--- src/rtl/shift_out_pkg.sv ---
// Shared types and helpers for the parallel-in, serial-out transmitter.
// Provides the FSM state type and the bit counter width helper.
package shift_out_pkg;

  typedef enum logic {
    IDLE,
    SHIFT
  } so_state_t;

  function automatic int cnt_w(input int n);
    return (n > 1) ? $clog2(n) : 1;
  endfunction

endpackage

--- src/rtl/bit_down_counter.sv ---
// Down counter for the bits remaining in a word.
// flush beats load, load beats dec, and dec saturates at zero.
module bit_down_counter #(
  parameter int W = 3
) (
  input  logic         clk,
  input  logic         clear_n,
  input  logic         load,
  input  logic [W-1:0] load_val,
  input  logic         dec,
  input  logic         flush,
  output logic [W-1:0] cnt,
  output logic         zero
);

  assign zero = (cnt == '0);

  always_ff @(posedge clk or negedge clear_n) begin
    if (!clear_n) begin
      cnt <= '0;
    end else if (flush) begin
      cnt <= '0;
    end else if (load) begin
      cnt <= load_val;
    end else if (dec && !zero) begin
      cnt <= cnt - W'(1);
    end
  end

endmodule

--- src/rtl/shift_out_register.sv ---
// Parallel-in, serial-out transmitter with valid/ready on both sides.
// The last beat of a word can overlap the load of the next one.
module shift_out_register
  import shift_out_pkg::*;
#(
  parameter int N         = 8,
  parameter bit MSB_FIRST = 1'b1
) (
  input  logic         clk,
  input  logic         clear_n,
  input  logic [N-1:0] in,
  input  logic         load_valid,
  output logic         load_ready,
  input  logic         abort,
  output logic         ser_out,
  output logic         ser_valid,
  output logic         ser_last,
  input  logic         ser_ready,
  output logic         busy
);

  localparam int W = cnt_w(N);
  localparam logic [W-1:0] LAST_IDX = W'(N - 1);

  so_state_t      state;
  logic [N-1:0]   shreg;
  logic [W-1:0]   cnt;
  logic           zero;
  logic           load_fire;
  logic           beat_fire;
  logic           in_shift;

  assign in_shift  = (state == SHIFT);
  assign ser_valid = in_shift;
  assign ser_last  = in_shift & zero;
  assign busy      = in_shift;
  assign ser_out   = MSB_FIRST ? shreg[N-1] : shreg[0];

  // Reload is allowed while the final bit is being accepted.
  assign load_ready = !abort &
                      (!in_shift | (zero & ser_ready));
  assign load_fire  = load_valid & load_ready;
  assign beat_fire  = ser_valid & ser_ready;

  bit_down_counter #(
    .W (W)
  ) u_cnt (
    .clk      (clk),
    .clear_n  (clear_n),
    .load     (load_fire),
    .load_val (LAST_IDX),
    .dec      (beat_fire),
    .flush    (abort),
    .cnt      (cnt),
    .zero     (zero)
  );

  always_ff @(posedge clk or negedge clear_n) begin
    if (!clear_n) begin
      state <= IDLE;
      shreg <= '0;
    end else if (abort) begin
      state <= IDLE;
      shreg <= '0;
    end else if (load_fire) begin
      state <= SHIFT;
      shreg <= in;
    end else if (beat_fire) begin
      shreg <= MSB_FIRST ? (shreg << 1) : (shreg >> 1);
      if (zero) begin
        state <= IDLE;
      end
    end
  end

endmodule

--- config.mk ---
export PLATFORM = asap7
export DESIGN_NAME = shift_out_register
export DESIGN_NICKNAME = d
export VERILOG_FILES = /design/src/rtl/shift_out_pkg.sv /design/src/rtl/bit_down_counter.sv /design/src/rtl/shift_out_register.sv
export SDC_FILE = /design/constraint.sdc
export NUM_CORES = 1
export LEC_CHECK = 0
export ABC_CLOCK_PERIOD_IN_PS = 200
export BUFFER_PORTS_ARGS = -buffer_cell BUFx2_ASAP7_75t_R
export CORE_ASPECT_RATIO = 1.2
export CORE_MARGIN = 1
export CORE_UTILIZATION = 31
export CORNER = TC
export CTS_CLUSTER_DIAMETER = 10
export DETAILED_ROUTE_END_ITERATION = 16
export PLACE_DENSITY_LB_ADDON = 0.15
export SLEW_MARGIN = 25
export SYNTH_ARGS = -nofsm -noshare
export SYNTH_HDL_FRONTEND = slang
export SYNTH_SLANG_ARGS = --single-unit
--- constraint.sdc ---
# times in ps, capacitances in fF
create_clock -name clk -period 200 [get_ports clk]
set_input_delay 10 -clock clk [delete_from_list [all_inputs] [get_ports clk]]
set_output_delay 10 -clock clk [all_outputs]
set_load 5 [all_outputs]
--- asap7_excerpts/config.mk ---
# Some lines of asap7/config.mk
# A value set with ?= is a default, which the design's own settings replace.
export DONT_USE_CELLS          = *x1p*_ASAP7* *xp*_ASAP7*
export DONT_USE_CELLS          += SDF* ICG*
export IO_PLACER_H             ?= M4
export IO_PLACER_V             ?= M5
export PLACE_DENSITY ?= 0.60
export MIN_ROUTING_LAYER       ?= M2
export MIN_CLK_ROUTING_LAYER   ?= M4
export MAX_ROUTING_LAYER       ?= M7
--- asap7_excerpts/tech.lef ---
# Some lines of asap7/lef/asap7_tech_1x_201209.lef
LAYER M1
  TYPE ROUTING ;
  DIRECTION VERTICAL ;
  PITCH 0.036 ;
  WIDTH 0.018 ;
END M1
LAYER M2
  TYPE ROUTING ;
  DIRECTION HORIZONTAL ;
  WIDTH 0.018 ;
  PITCH 0.045 0.036 ;
END M2
LAYER M3
  TYPE ROUTING ;
  DIRECTION VERTICAL ;
  PITCH 0.036 ;
  WIDTH 0.018 ;
END M3
LAYER M4
  TYPE ROUTING ;
  DIRECTION HORIZONTAL ;
  PITCH 0.048 ;
  WIDTH 0.024 ;
END M4
LAYER M5
  TYPE ROUTING ;
  DIRECTION VERTICAL ;
  PITCH 0.048 ;
  WIDTH 0.024 ;
END M5
LAYER M6
  TYPE ROUTING ;
  DIRECTION HORIZONTAL ;
  PITCH 0.064 ;
  WIDTH 0.032 ;
END M6
LAYER M7
  TYPE ROUTING ;
  DIRECTION VERTICAL ;
  PITCH 0.064 ;
  WIDTH 0.032 ;
  TYPE ROUTING ;
  DIRECTION VERTICAL ;
END M7
# Some lines of asap7/lef/asap7sc7p5t_28_R_1x_220121a.lef
SITE asap7sc7p5t
  CLASS CORE ;
  SIZE 0.054 BY 0.270 ;
END asap7sc7p5t
--- asap7_excerpts/setRC.tcl ---
# Some lines of asap7/setRC.tcl
# kohm/um and fF/um, for estimates until the routed wires are extracted.
set_layer_rc -layer M2 -resistance 4.62311E-02 -capacitance 1.84542E-01
set_layer_rc -layer M3 -resistance 3.63251E-02 -capacitance 1.53955E-01
set_layer_rc -layer M4 -resistance 2.03083E-02 -capacitance 1.89434E-01
set_layer_rc -layer M5 -resistance 1.93005E-02 -capacitance 1.71593E-01
set_layer_rc -layer M6 -resistance 1.18619E-02 -capacitance 1.76146E-01
set_layer_rc -layer M7 -resistance 1.25311E-02 -capacitance 1.47030E-01
set_wire_rc -signal -resistance 3.23151E-02 -capacitance 1.73323E-01
set_wire_rc -clock -resistance 5.13971E-02 -capacitance 1.44549E-01
--- asap7_excerpts/cells.lib ---
/* Parts of the Liberty data used for synthesis and timing (excerpt, values as in the source). It
   holds, for a selection of cell families, the type with the most total area after synthesis (run
   1). Some cells of the worst setup path after layout (run 1) are included. Delay tables are given
   for some arcs of that path. Units and nominal conditions, the same in each file, are given once.
   Other cells, attributes and tables are omitted. */
/* asap7/lib/NLDM/asap7sc7p5t_AO_RVT_TT_nldm_211120.lib.gz */
library (asap7sc7p5t_AO_RVT_TT_nldm_211120) {
  delay_model : table_lookup;
  capacitive_load_unit (1,ff);
  leakage_power_unit : "1pW";
  time_unit : "1ps";
  voltage_unit : "1V";
  nom_temperature : 25;
  nom_voltage : 0.7;
  operating_conditions (PVT_0P7V_25C) {
    process : 1;
    temperature : 25;
    voltage : 0.7;
  }
  cell (AO221x2_ASAP7_75t_R) {
    area : 0.16038;
    leakage_power () {
      value : 168.177;
    }
    pin (Y) {
      direction : output;
      function : "(A1 * A2) + (B1 * B2) + (C)";
    }
    pin (A1) {
      direction : input;
      capacitance : 0.47135;
      rise_capacitance : 0.464397;
      fall_capacitance : 0.47135;
    }
    pin (A2) {
      direction : input;
      capacitance : 0.437134;
      rise_capacitance : 0.435145;
      fall_capacitance : 0.437134;
    }
    pin (B1) {
      direction : input;
      capacitance : 0.517559;
      rise_capacitance : 0.51737;
      fall_capacitance : 0.517559;
    }
    pin (B2) {
      direction : input;
      capacitance : 0.484716;
      rise_capacitance : 0.484716;
      fall_capacitance : 0.479205;
    }
    pin (C) {
      direction : input;
      capacitance : 0.481283;
      rise_capacitance : 0.474707;
      fall_capacitance : 0.481283;
    }
  }
}
/* asap7/lib/NLDM/asap7sc7p5t_SEQ_RVT_TT_nldm_220123.lib */
library (asap7sc7p5t_SEQ_RVT_TT_nldm_220123) {
  cell (DFFASRHQNx1_ASAP7_75t_R) {
    area : 0.37908;
    leakage_power () {
      value : 288.555;
    }
    pin (QN) {
      direction : output;
      function : "IQN";
    }
    pin (CLK) {
      direction : input;
      capacitance : 0.462899;
      rise_capacitance : 0.462899;
      fall_capacitance : 0.461096;
    }
    pin (D) {
      direction : input;
      capacitance : 0.561679;
      rise_capacitance : 0.561679;
      fall_capacitance : 0.558755;
    }
    pin (RESETN) {
      direction : input;
      capacitance : 0.73979;
      rise_capacitance : 0.73979;
      fall_capacitance : 0.737324;
    }
    pin (SETN) {
      direction : input;
      capacitance : 1.07945;
      rise_capacitance : 1.07724;
      fall_capacitance : 1.07945;
    }
    ff (IQN,IQNN) {
      clear : "!SETN";
      clocked_on : "CLK";
      next_state : "!D";
      preset : "!RESETN";
    }
  }
}
/* asap7/lib/NLDM/asap7sc7p5t_SIMPLE_RVT_TT_nldm_211120.lib.gz */
library (asap7sc7p5t_SIMPLE_RVT_TT_nldm_211120) {
  lu_table_template (delay_template_7x7_x1) {
    variable_1 : input_net_transition;
    variable_2 : total_output_net_capacitance;
  }
  cell (AND4x1_ASAP7_75t_R) {
    area : 0.10206;
    pin (Y) {
      direction : output;
      function : "(A * B * C * D)";
      timing () {
        related_pin : "B";
        timing_sense : positive_unate;
        timing_type : combinational;
        cell_rise (delay_template_7x7_x1) {
          index_1 ("5, 10, 20, 40, 80, 160, 320");
          index_2 ("0.72, 1.44, 2.88, 5.76, 11.52, 23.04, 46.08");
          values ( \
            "27.9987, 32.177, 39.1535, 51.4281, 74.5674, 120.1, 210.929", \
            "29.0644, 33.2194, 40.2012, 52.5087, 75.6358, 121.175, 212.004", \
            "31.2459, 35.3909, 42.3627, 54.6418, 77.7874, 123.332, 214.163", \
            "35.6354, 39.8292, 46.6872, 59.0501, 82.215, 127.782, 218.62", \
            "42.0412, 46.3338, 53.5603, 66.1227, 89.52, 135.085, 225.929", \
            "51.1618, 55.6198, 62.8849, 75.5051, 99.0719, 145.125, 235.973", \
            "64.4875, 69.4905, 77.0431, 90.1199, 113.503, 159.265, 250.59" \
          );
        }
      }
    }
    pin (A) {
      direction : input;
      capacitance : 0.59462;
      rise_capacitance : 0.593463;
      fall_capacitance : 0.59462;
    }
    pin (B) {
      direction : input;
      capacitance : 0.552521;
      rise_capacitance : 0.552521;
      fall_capacitance : 0.541169;
    }
    pin (C) {
      direction : input;
      capacitance : 0.549304;
      rise_capacitance : 0.549304;
      fall_capacitance : 0.53609;
    }
    pin (D) {
      direction : input;
      capacitance : 0.567779;
      rise_capacitance : 0.567779;
      fall_capacitance : 0.554802;
    }
  }
  cell (NOR2x2_ASAP7_75t_R) {
    area : 0.1458;
    pin (Y) {
      direction : output;
      function : "(!A * !B)";
      timing () {
        related_pin : "B";
        timing_sense : negative_unate;
        timing_type : combinational;
        cell_fall (delay_template_7x7_x1) {
          index_1 ("5, 10, 20, 40, 80, 160, 320");
          index_2 ("1.44, 2.88, 5.76, 11.52, 23.04, 46.08, 92.16");
          values ( \
            "7.57852, 10.0167, 14.8267, 24.2517, 43.0262, 80.4816, 155.398", \
            "9.17407, 11.6296, 16.5004, 25.9813, 44.7766, 82.1907, 157.094", \
            "11.8038, 14.945, 20.0166, 29.4381, 48.2054, 85.619, 160.568", \
            "15.4181, 19.7415, 26.3428, 36.6075, 55.2911, 92.6431, 167.442", \
            "20.3562, 26.1443, 35.2838, 48.8873, 69.9344, 107.437, 181.927", \
            "27.1927, 35.0518, 47.4939, 66.1956, 94.2054, 136.107, 210.979", \
            "36.7279, 47.3142, 63.9741, 89.743, 127.333, 184.934, 269.099" \
          );
        }
      }
    }
    pin (A) {
      direction : input;
      capacitance : 1.93079;
      rise_capacitance : 1.86264;
      fall_capacitance : 1.93079;
    }
    pin (B) {
      direction : input;
      capacitance : 2.05083;
      rise_capacitance : 2.05083;
      fall_capacitance : 2.04352;
    }
  }
  cell (NOR3x1_ASAP7_75t_R) {
    area : 0.16038;
    leakage_power () {
      value : 93.686;
    }
    pin (Y) {
      direction : output;
      function : "(!A * !B * !C)";
    }
    pin (A) {
      direction : input;
      capacitance : 1.31584;
      rise_capacitance : 1.31584;
      fall_capacitance : 1.31276;
    }
    pin (B) {
      direction : input;
      capacitance : 1.27821;
      rise_capacitance : 1.22697;
      fall_capacitance : 1.27821;
    }
    pin (C) {
      direction : input;
      capacitance : 1.2352;
      rise_capacitance : 1.17855;
      fall_capacitance : 1.2352;
    }
  }
}
==> Cells and area after synthesis (run 1), for the excerpt's cell types <==
{ "synth_cells_by_type": {"columns": ["cell_type", "count", "total_area_um2"], "rows": [
  ["DFFASRHQNx1", 12, 4.549],
  ["AO221x2", 7, 1.123],
  ["NOR3x1", 7, 1.123],
  ["AND4x1", 1, 0.102],
  ["types not in the excerpt (19)", 49, 4.432],
  ["all cells", 76, 11.329]
]} }

==> Worst setup path after layout (run 1), arc by arc <==
With extracted wires. A load is pins plus wire; the timer also models wire resistance, so a delay can differ from the table's value at that load.
{ "layout_path_start": {"path_kind": "register -> output", "launch_clock_arrival_ps": 40.1} }
{ "layout_path_arcs": {"columns": ["cell_type", "pins", "edges", "wire_delay_in_ps", "input_slew_ps", "fanout", "output_load_fF", "cell_delay_ps", "t_out_ps"], "rows": [
  ["DFFASRHQNx1", "CLK to QN", "rise to rise", 0.0, 21.9, 2, 1.74, 63.8, 103.9],
  ["AND4x1", "B to Y", "rise to rise", 0.3, 29.3, 2, 1.26, 36.4, 140.5],
  ["BUFx3", "A to Y", "rise to rise", 0.1, 19.5, 1, 2.25, 21.4, 162.1],
  ["NOR2x2", "B to Y", "rise to fall", 0.3, 11.4, 2, 1.80, 10.1, 172.5],
  ["NOR2x1", "B to Y", "fall to rise", 0.2, 12.1, 1, 0.72, 10.2, 182.9],
  ["BUFx3", "A to Y", "rise to rise", 0.0, 11.9, 1, 5.15, 23.1, 206.0]
]} }
{ "layout_path_end": {"t_arrival_ps": 206.7, "required_time_ps": 190.0, "path_slack_ps": -16.7} }

==> results of run 1 <==
## final cells by class
| cell class | count | share of cell area [%] |
|---|---|---|
| Sequential cell | 12 | 26.9 |
| Multi-Input combinational cell | 42 | 30.3 |
| Clock buffer | 3 | 1.29 |
| Inverter | 14 | 3.96 |
| Timing Repair Buffer | 50 | 26.2 |
| Tap cell | 48 | 8.27 |
| Tie cell | 12 | 3.10 |
## layout by cell type, fill, tap and decap left out, drive strengths merged
cell type / netlist / layout
AND2: 1 / 1
AND3: 1 / 1
AND4: 1 / 1
AND5: 1 / 1
AO21: 3 / 3
AO221: 7 / 7
AO32: 1 / 1
BUF: 7 / 53
DFFASRHQN: 12 / 12
INV: 14 / 14
NAND2: 2 / 2
NOR2: 2 / 2
NOR3: 7 / 7
OA21: 4 / 4
OA211: 2 / 2
OR2: 7 / 7
OR3: 2 / 2
TIEHI: 1 / 12
XNOR2: 1 / 1
## through the flow
step / cell area [um^2] / TNS, ps / total power [W] / hold WS, ps / util [%]
floorplan: 11.8 / -243 / 0.000116 / -11.2 / -
global placement: 14.5 / -81.5 / 0.000130 / 16.6 / 41.1
detailed placement: 14.5 / -90.9 / 0.000130 / 16.7 / 41.1
CTS: 16.5 / -130 / 0.000181 / 3.13 / 46.7
global route: 16.9 / -203 / 0.000192 / 2.43 / 47.9
finish: 16.9 / -134 / 0.000184 / 4.06 / 47.9
## power by group through the flow
stage	logic (W)	clock network [W]	registers, W
5_1_grt	0.0000846	0.0000421	0.0000651
3_5_place_dp	0.0000632	0	0.0000669
3_3_place_gp	0.0000632	0	0.0000668
4_1_cts	0.0000763	0.0000399	0.0000646
6_report	0.0000810	0.0000384	0.0000646
2_1_floorplan	0.0000495	0	0.0000664
## sequential cells by signal, indices dropped and copies added (netlist names)
signal,flops
shreg,8
busy,1
u_cnt.cnt,3
## metal layers
| layer | vias up | track usage, % |
|---|---|---|
| M2 | 469 | 10.1 |
| M5 | 0 | 2.83 |
| M3 | 25 | 9.04 |
| M4 | 10 | 1.32 |
| M7 | - | 0 |
| M6 | 0 | 0 |
| M1 | 358 | - |
## how the worst min path moves through the flow
stage                     startpoint       end  cells past startpoint
final                          in[0]  shreg[0]                      3
after global routing           in[0]  shreg[0]                      3
after CTS                      in[0]  shreg[0]                      3
after detailed placement     clear_n  shreg[7]                      1
after global placement       clear_n  shreg[7]                      1
after floorplan              clear_n      busy                      0
## cell families (layout without fill, tap and decap cells)
logic type	after synthesis	count (layout)
simple gates	24	24
buf+inv	21	67
compound gates	17	17
flops	12	12
other cells	1	12
xor+xnor	1	1
## tightest hold or removal path: stages
cell and delay (ps):
BUFx2 15, BUFx2 17, AO32x1 19
## timing repair
item | 4_1_cts | 5_1_grt
hold endpoints to repair | 23 | 0
pin swaps | 3 | 4
setup buffers | 4 | 2
endpoints found under the setup margin | 14 | 14
hold buffers | 14 | 0
cloned | 2 | 0
gates resized for setup | 8 | 8
==> results by group, run 1 <==
Cells and area
  • Synthesis-to-layout area growth: 49.4%
  • Final non-filler cell total: 181
  • Fillers: 194
  • Share of post-route cells with drive strength above 1: 59.4%
  • # diodes: 0
  • Area of the multi-input gates: 5.13 um^2
  • Nets: 148
  • Register area: 4.55 um^2

Routing
  • DR WL/cell: 1.27 um
  • Post-Route WL: 230 um
  • Final ANT Viol Nets: 0
  • Pre-Repair DR Iteration Count: 3
  • DR iter-0 viols: 10
  • DRC: 0
  • DR vias: 862
  • Routed length on M2: 93 um
  • Drt via density: 4.76
  • Max Used Layer: M5
  • M4 Wirelength: 8 um
  • M3 wire length: 116 um

Critical path
  • Worst endpoint required time: 190 ps
  • Crit-path most repeated cell: BUFx3
  • Critical-path cell list: AND4x1, BUFx3, NOR2x2, NOR2x1, BUFx3
  • CP endpoint kind: output port
  • Worst R2R Setup Slack: -16 ps
  • CP Data Arrival Time: 207 ps
  • Slowest-stage cell, CP: DFFASRHQNx1
  • Setup crit start: u_cnt.cnt[0]
  • Crit start category: register
  • Reg-to-reg endpoint: shreg[1]
  • CP delay by family, top: flip-flops
  • Crit path kind: register to output port
  • Critical Path Max Stage Delay: 64 ps
  • Worst R2R Path Depth: 5
  • WP depth: 5
  • Critical path peak fanout: 2
  • Buf/Inv on CP: 2
  • Worst setup path endpoint: load_ready
  • Worst flop-to-flop path startpoint: u_cnt.cnt[0]

GRT
  • First-pass GRT wire length: 393 um
  • Vias in the first global route: 889
  • Largest net degree at the start of global routing: 13
  • Grt ovf: 0
  • GRT Util Overall: 4.76%

Synthesis
  • XOR/XNOR Fraction of Synth Area: 1.42%
  • Most common cell in the synthesized netlist: INVx1
  • Ys async rst share: 100%
  • Adder-Cell Fraction of Synth Area: 0%
  • Cells after Synth: 76
  • Post-synth top area share: 40.2%
  • FF+latch count, synth: 12
  • Most frequent cells after synthesis: INVx1, DFFASRHQNx1, AO221x2, NOR3x1, OR2x2
  • Largest area contributor in the netlist: DFFASRHQNx1
  • Top_reg_cell synth: DFFASRHQNx1
  • Compound-Gate Fraction of Synth Area: 18.9%
  • Synth Cell Area: 11.3 um^2
  • Sequential share of the synthesized area: 40.2%
  • Ranking of synthesized cells by area: DFFASRHQNx1, AO221x2, NOR3x1, BUFx6f, OR2x2
  • Main combinational cell family by area after synthesis: simple AND/OR/NAND/NOR gates
  • Cell variety after synth: 23
  • Yosys warns: 1
  • Syn Area/Cell: 0.149 um^2
  • Post-synthesis simple-gate area fraction: 23.9%

Floorplan
  • Die height: 8.62 um
  • Core Region: 35.3 um^2
  • Starting Density: 32.1%
  • Die width: 7.52 um
  • Num rows: 24
  • Ports: 18
  • Die area: 64.8 um^2

STA
  • Clk_skew: 2.57 ps
  • Unrepaired setup endpoints after global routing: yes
  • Final setup viols: 11
  • Slew HR: 82.6%
  • Fin crit share: 108%
  • Final min period: 217 ps
  • Final worst setup slack: -16.7 ps
  • Max-slew violations: 0
  • Slew @ Worst Pin: 55.6 ps
  • Final hold violation count: 0
  • FMAX: 4610 MHz

Placed design
  • Hpwl dp: 161 um
  • Inst Count DP: 156
  • Placement Setup Slack: -12.6 ps
  • Port Buf Inserts: 17
  • RD Place Congestion: 0.500

Power and ir drop
  • Sw frac: 34.4%
  • Sw Pwr: 0.0000633 W
  • Combinational share of power: 44.0%
  • Worst IR Drop VDD: 0.00365 V
  • Sequential share of power: 35.1%
  • Cell internal pwr: 0.000121 W
  • Clock power frac: 20.9%
  • Static Leak: 12.8 nW
  • Power per cell area: 10900 nW/um^2

Run status
  • Outcome: complete, but fails checks
  • Failing checks: negative setup slack

Clocking
  • Worst-path clk slew: 23 ps
  • Sink Count: 12
  • Clk buf depth: 2
  • CTS Root Cell: BUFx2
  • Worst skew pair latency: 40 ps
  • CTS tree: built
  • Clock buffers created by TritonCTS: 3
  • CTS H-tree lvls: 1

Worst hold path
  • Min-Delay Path Class: input port to register

Job
  • MaxCap Viol Count: 0
(Power assumes the default switching activity.)
==> run 2: changes to the inputs <==
--- a/config.mk
+++ b/config.mk
@@ -9,7 +9,7 @@
 export BUFFER_PORTS_ARGS = -buffer_cell BUFx2_ASAP7_75t_R
 export CORE_ASPECT_RATIO = 1.2
 export CORE_MARGIN = 1
-export CORE_UTILIZATION = 31
+export CORE_UTILIZATION = 48
 export CORNER = TC
 export CTS_CLUSTER_DIAMETER = 10
 export DETAILED_ROUTE_END_ITERATION = 16
==> run 2 against run 1 <==
The flow still finishes with violations (negative setup slack). Count of clock-buffer cells in the layout up 1. Worst hold slack gained 5.5 ps. Sequential cell count stayed put. Register-to-register slack lost 2 ps. Non-clock buffer count down 1. Critical path depth unchanged. Sequential share of layout area up 0.52 points. Global-route usage is 2.1 points higher. Power increased by 8.3%. Combinational power is 2.7% lower. Fmax decreased by 1.3%. Via count up 2.6%. Largest power group unchanged.
==> results by group, run 2 (synthesis gave the netlist of run 1 again) <==
Run status
  • Outcome: complete, but fails checks
  • Failing checks: negative setup slack

Critical path
  • CP Data Arrival Time: 210 ps
  • Critical-path cell list: AND4x1, BUFx3, NOR2x2, NOR2x1, BUFx3
  • CP endpoint kind: output port
  • Critical Path Max Stage Delay: 64 ps
  • Worst endpoint required time: 190 ps
  • Slowest-stage cell, CP: DFFASRHQNx1
  • Crit-path most repeated cell: BUFx3
  • Crit path kind: register to output port
  • Crit start category: register
  • Critical path peak fanout: 2

Power and ir drop
  • Worst IR Drop VDD: 0.00418 V
  • Sequential share of power: 32.3%
  • Combinational share of power: 39.5%
  • Sw frac: 32.3%
  • Power per cell area: 12000 nW/um^2
  • Clock power frac: 28.2%
  • Design Power: 0.000199 W
  • Sw Pwr: 0.0000644 W
  • Cell internal pwr: 0.000135 W
  • Static Leak: 12.5 nW

STA
  • Clk_skew: 3.61 ps
  • Fin crit share: 110%
  • Slew @ Worst Pin: 56.8 ps
  • Unrepaired setup endpoints after global routing: yes
  • Final hold violation count: 0
  • Max-slew violations: 0
  • Slew HR: 82.2%
  • Min Hold Slack: 9.57 ps
  • FMAX: 4550 MHz
  • Final setup viols: 12
  • Final worst setup slack: -19.6 ps
  • Final min period: 220 ps

Floorplan
  • Die height: 7.32 um
  • Die area: 47.1 um^2
  • Num rows: 19
  • Ports: 18
  • Die width: 6.43 um
  • Core Region: 22.4 um^2
  • Starting Density: 50.5%

Clocking
  • Clock buffers created by TritonCTS: 3
  • CTS H-tree lvls: 1
  • Worst-path clk slew: 24 ps
  • Worst skew pair latency: 42 ps
  • Clk buf depth: 2
  • CTS Root Cell: BUFx2
  • Sink Count: 12
  • CTS tree: built

GRT
  • First-pass GRT wire length: 395 um
  • Largest net degree at the start of global routing: 13
  • Grt ovf: 0
  • GRT Util Overall: 6.81%
  • Vias in the first global route: 962

Placed design
  • Port Buf Inserts: 17
  • Hpwl dp: 156 um
  • Placed inst area: 14.3 um^2
  • RD Place Congestion: 0.482

Cells and area
  • Synthesis-to-layout area growth: 46.6%
  • Design area: 16.6 um^2
  • Commonest non-fill, non-tap cell in the layout: BUFx2
  • Most flops, register: shreg
  • Nets: 147
  • Share of post-route cells with drive strength above 1: 58.6%
  • Commonest non-fill, non-tap cells in the layout: BUFx2, INVx1, DFFASRHQNx1, TIEHIx1, BUFx3
  • # diodes: 0
  • Max reg flops: 8

Routing
  • Drt via density: 5.17
  • Post-Route WL: 229 um
  • DRC: 0
  • DR iter-0 viols: 4
  • DR vias: 884
  • Final ANT Viol Nets: 0
  • Pre-Repair DR Iteration Count: 3
  • DR WL/cell: 1.34 um

Job
  • MaxCap Viol Count: 0

Worst hold path
  • Min-Delay Path Class: input port to register
run 2: cell type report:
type                            count  area (um^2)
Fill cell                         126         5.83
Multi-Input combinational cell     42         5.07
Tap cell                           38         1.11
Clock buffer                        4        0.394
Tie cell                           12        0.525
Sequential cell                    12         4.55
Inverter                           14        0.656
Timing Repair Buffer               49         4.30
run 2: worst max-delay path, delay by kind of cell (launching register included):
kind | cells | cell delay [ps]
AND/OR/NAND/NOR | 3 | 58
buffers and inverters | 2 | 45
flip-flops | 1 | 64
run 2: power by group through the flow:
stage	logic [W]	clock network [W]	registers [W]
detailed placement	0.0000652	0	0.0000657
global route	0.0000820	0.0000594	0.0000647
finish	0.0000788	0.0000563	0.0000643
global placement	0.0000648	0	0.0000656
floorplan	0.0000495	0	0.0000664
CTS	0.0000770	0.0000565	0.0000643
run 2: per-stage QoR:
step                      util [%]  TNS [ps]  worst slack (ps)  instances
after floorplan                  -      -243             -27.7         87
after global placement        63.7     -48.8             -8.49        146
after detailed placement      63.7     -51.9             -8.36        146
after CTS                     73.0      -142             -18.2        169
after global routing          74.0      -207             -26.4        171
final                         74.0      -148             -19.6        171
run 2: routing by layer:
layer | GRT usage, % | up-vias | wire [um]
M7 | 0 | - | 0
M6 | 0 | 0 | 0
M5 | 4.05 | 0 | 14
M4 | 2.22 | 15 | 16
M3 | 14.7 | 45 | 121
M2 | 12.4 | 467 | 76
M1 | - | 357 | -
run 2: final timing paths:
kind / start / end / cells past startpoint / slack, ps
max: u_cnt.cnt[0] / load_ready / 5 / -20
min: abort / u_cnt.cnt[1] / 4 / 10
max reg2reg: u_cnt.cnt[0] / shreg[3] / 5 / -18
min reg2reg: shreg[0] / shreg[0] / 2 / 73
max in group asynchronous: clear_n / shreg[2] / 4 / 166
min in group asynchronous: clear_n / busy / 4 / 14
run 2: timing repair:
action / in CTS / in global routing
endpoints found under the hold margin: 23 / 1
endpoints found under the setup margin: 12 / 15
hold buffers: 14 / 1
gates cloned: 1 / 0
setup buffers: 4 / 1
pin swaps: 5 / 6
resized for setup: 8 / 2
==> run 3: changes to the inputs <==
--- a/config.mk
+++ b/config.mk
@@ -5,7 +5,7 @@
 export SDC_FILE = /design/constraint.sdc
 export NUM_CORES = 1
 export LEC_CHECK = 0
-export ABC_CLOCK_PERIOD_IN_PS = 200
+export ABC_CLOCK_PERIOD_IN_PS = 210
 export BUFFER_PORTS_ARGS = -buffer_cell BUFx2_ASAP7_75t_R
 export CORE_ASPECT_RATIO = 1.2
 export CORE_MARGIN = 1
==> constraint.sdc (replaced) <==
# times in ps, capacitances in fF
create_clock -name clk -period 210 [get_ports clk]
set_input_delay 10.5 -clock clk [delete_from_list [all_inputs] [get_ports clk]]
set_output_delay 10.5 -clock clk [all_outputs]
set_load 5 [all_outputs]
==> run 3 against run 2 <==
The run still ends with negative setup slack unresolved. Non-clock buffer count decreased by 5. Wire length decreased by 7.4%. Critical path depth unchanged. Cell area decreased by 2.8%. Clock power decreased by 4.1%. Setup slack improved by 11 ps. Count of clock-buffer cells in the layout unchanged. First-iteration DRC count unchanged. Die area unchanged. Utilization decreased by 2.1 points. Via count increased by 0.68%. Largest power group unchanged.
==> results by group, run 3 (synthesis gave the netlist of run 1 again) <==
STA
  • Final min period: 219 ps
  • Max-slew violations: 0
  • Setup TNS: -27.1 ps
  • Slew @ Worst Pin: 54.3 ps
  • Final hold violation count: 0
  • Final worst setup slack: -8.83 ps
  • FMAX: 4570 MHz
  • Clk_skew: 2.93 ps
  • Unrepaired setup endpoints after global routing: yes
  • Slew HR: 83.0%
  • Fin crit share: 104%
  • Final setup viols: 7

Placed design
  • Hpwl dp: 142 um
  • RD Place Congestion: 0.493
  • Placed inst area: 14.0 um^2
  • Port Buf Inserts: 17

Cells and area
  • Design area: 16.1 um^2
  • Commonest non-fill, non-tap cells in the layout: BUFx2, INVx1, DFFASRHQNx1, TIEHIx1, BUFx3
  • Max reg flops: 8
  • Nets: 142
  • Commonest non-fill, non-tap cell in the layout: BUFx2
  • Most flops, register: shreg
  • Synthesis-to-layout area growth: 42.5%
  • Fillers: 111
  • Area of the multi-input gates: 5.07 um^2
  • Register area: 4.55 um^2
  • # diodes: 0
  • Share of post-route cells with drive strength above 1: 57.0%

Routing
  • DRC: 0
  • Drt via density: 5.36
  • Routed length on M2: 75 um
  • DR WL/cell: 1.28 um
  • Post-Route WL: 212 um
  • DR vias: 890
  • DR iter-0 viols: 4
  • M4 Wirelength: 17 um
  • Pre-Repair DR Iteration Count: 2
  • Final ANT Viol Nets: 0
  • M3 wire length: 108 um

Power and ir drop
  • Worst IR Drop VDD: 0.00419 V
  • Power per cell area: 11600 nW/um^2
  • Design Power: 0.000187 W
  • Static Leak: 12.0 nW

Job
  • MaxCap Viol Count: 0

Floorplan
  • Core Region: 22.4 um^2
  • Ports: 18
  • Starting Density: 50.5%
  • Die height: 7.32 um
  • Num rows: 19
  • Die width: 6.43 um
  • Die area: 47.1 um^2

Critical path
  • CP endpoint kind: output port
  • Worst endpoint required time: 200 ps
  • Worst R2R Setup Slack: -3 ps
  • Worst setup path endpoint: load_ready
  • Crit start category: register
  • Worst R2R Path Depth: 5
  • Slowest-stage cell, CP: DFFASRHQNx1
  • CP Data Arrival Time: 208 ps
  • Critical path peak fanout: 2
  • Setup crit start: u_cnt.cnt[2]
  • Worst flop-to-flop path startpoint: u_cnt.cnt[2]
  • Critical-path cell list: AND4x1, BUFx3, NOR2x2, NOR2x1, BUFx3
  • Crit-path most repeated cell: BUFx3
  • Crit path kind: register to output port
  • Critical Path Max Stage Delay: 63 ps
  • Reg-to-reg endpoint: shreg[6]

GRT
  • GRT Util Overall: 6.28%
  • Grt ovf: 0
  • Vias in the first global route: 923
  • First-pass GRT wire length: 368 um
  • Largest net degree at the start of global routing: 13

Clocking
  • CTS H-tree lvls: 1
  • Clk buf depth: 2
  • CTS Root Cell: BUFx2
  • Clock buffers created by TritonCTS: 3
  • Worst-path clk slew: 25 ps
  • CTS tree: built
  • Worst skew pair latency: 42 ps
  • Sink Count: 12

Run status
  • Outcome: complete, but fails checks
  • Failing checks: negative setup slack

Worst hold path
  • Min-Delay Path Class: input port to register
run 3: through the flow:
step / hold WS [ps] / util, % / std cells / setup WS [ps]
after floorplan: -10.7 / - / 87 / -17.7
after global placement: 16.3 / 62.5 / 143 / 0.299
after detailed placement: 16.4 / 62.5 / 143 / -6.16
after CTS: 1.02 / 71.3 / 165 / -8.48
after global routing: 6.67 / 71.9 / 166 / -15.4
final: 7.51 / 71.9 / 166 / -8.83
run 3: final cells by class:
cell class | count | share of cell area, %
clock buffers | 4 | 2.44
repair buffers | 44 | 23.8
multi-input cells | 42 | 31.4
tie cells | 12 | 3.25
flip-flops and latches | 12 | 28.2
inverters | 14 | 4.07
well taps | 38 | 6.87
run 3: repair_timing:
action                                  in CTS  in global routing
cloned                                       1                  0
endpoints found under the setup margin       9                  9
gates resized for setup                      5                  2
hold buffers                                12                  1
setup buffers                                5                  0
endpoints found under the hold margin       21                  1
pin swaps                                   10                  5
run 3: metal layers:
layer | up-vias | global-route usage [%] | part of all wire, %
M3 | 53 | 13.6 | 51
M6 | 0 | 0 | 0
M7 | - | 0 | 0
M2 | 473 | 11.9 | 35
M4 | 17 | 2.04 | 8.0
M5 | 0 | 3.11 | 4.7
M1 | 347 | - | -
run 3: how the worst min path moves through the flow:
stage,cells past startpoint,slack (ps),startpoint,to
2_1_floorplan,0,-11,clear_n,busy
3_3_place_gp,1,16,clear_n,shreg[4]
3_5_place_dp,1,16,clear_n,shreg[4]
4_1_cts,3,1,in[0],shreg[0]
5_1_grt,3,7,in[1],shreg[1]
6_report,3,8,abort,busy
run 3: where the power goes:
| part | switching (W) | internal (W) | total, W | leakage, nW |
|---|---|---|---|---|
| combinational | 0.0000332 | 0.0000386 | 0.0000718 | 9.64 |
| sequential | 0.00000397 | 0.0000572 | 0.0000612 | 1.90 |
| clock | 0.0000236 | 0.0000305 | 0.0000540 | 0.443 |
run 3: critical path, delay by kind of cell (launching register included):
family        cells  cell delay (ps)
flops             1               63
simple gates      3               57
buf+inv           2               46
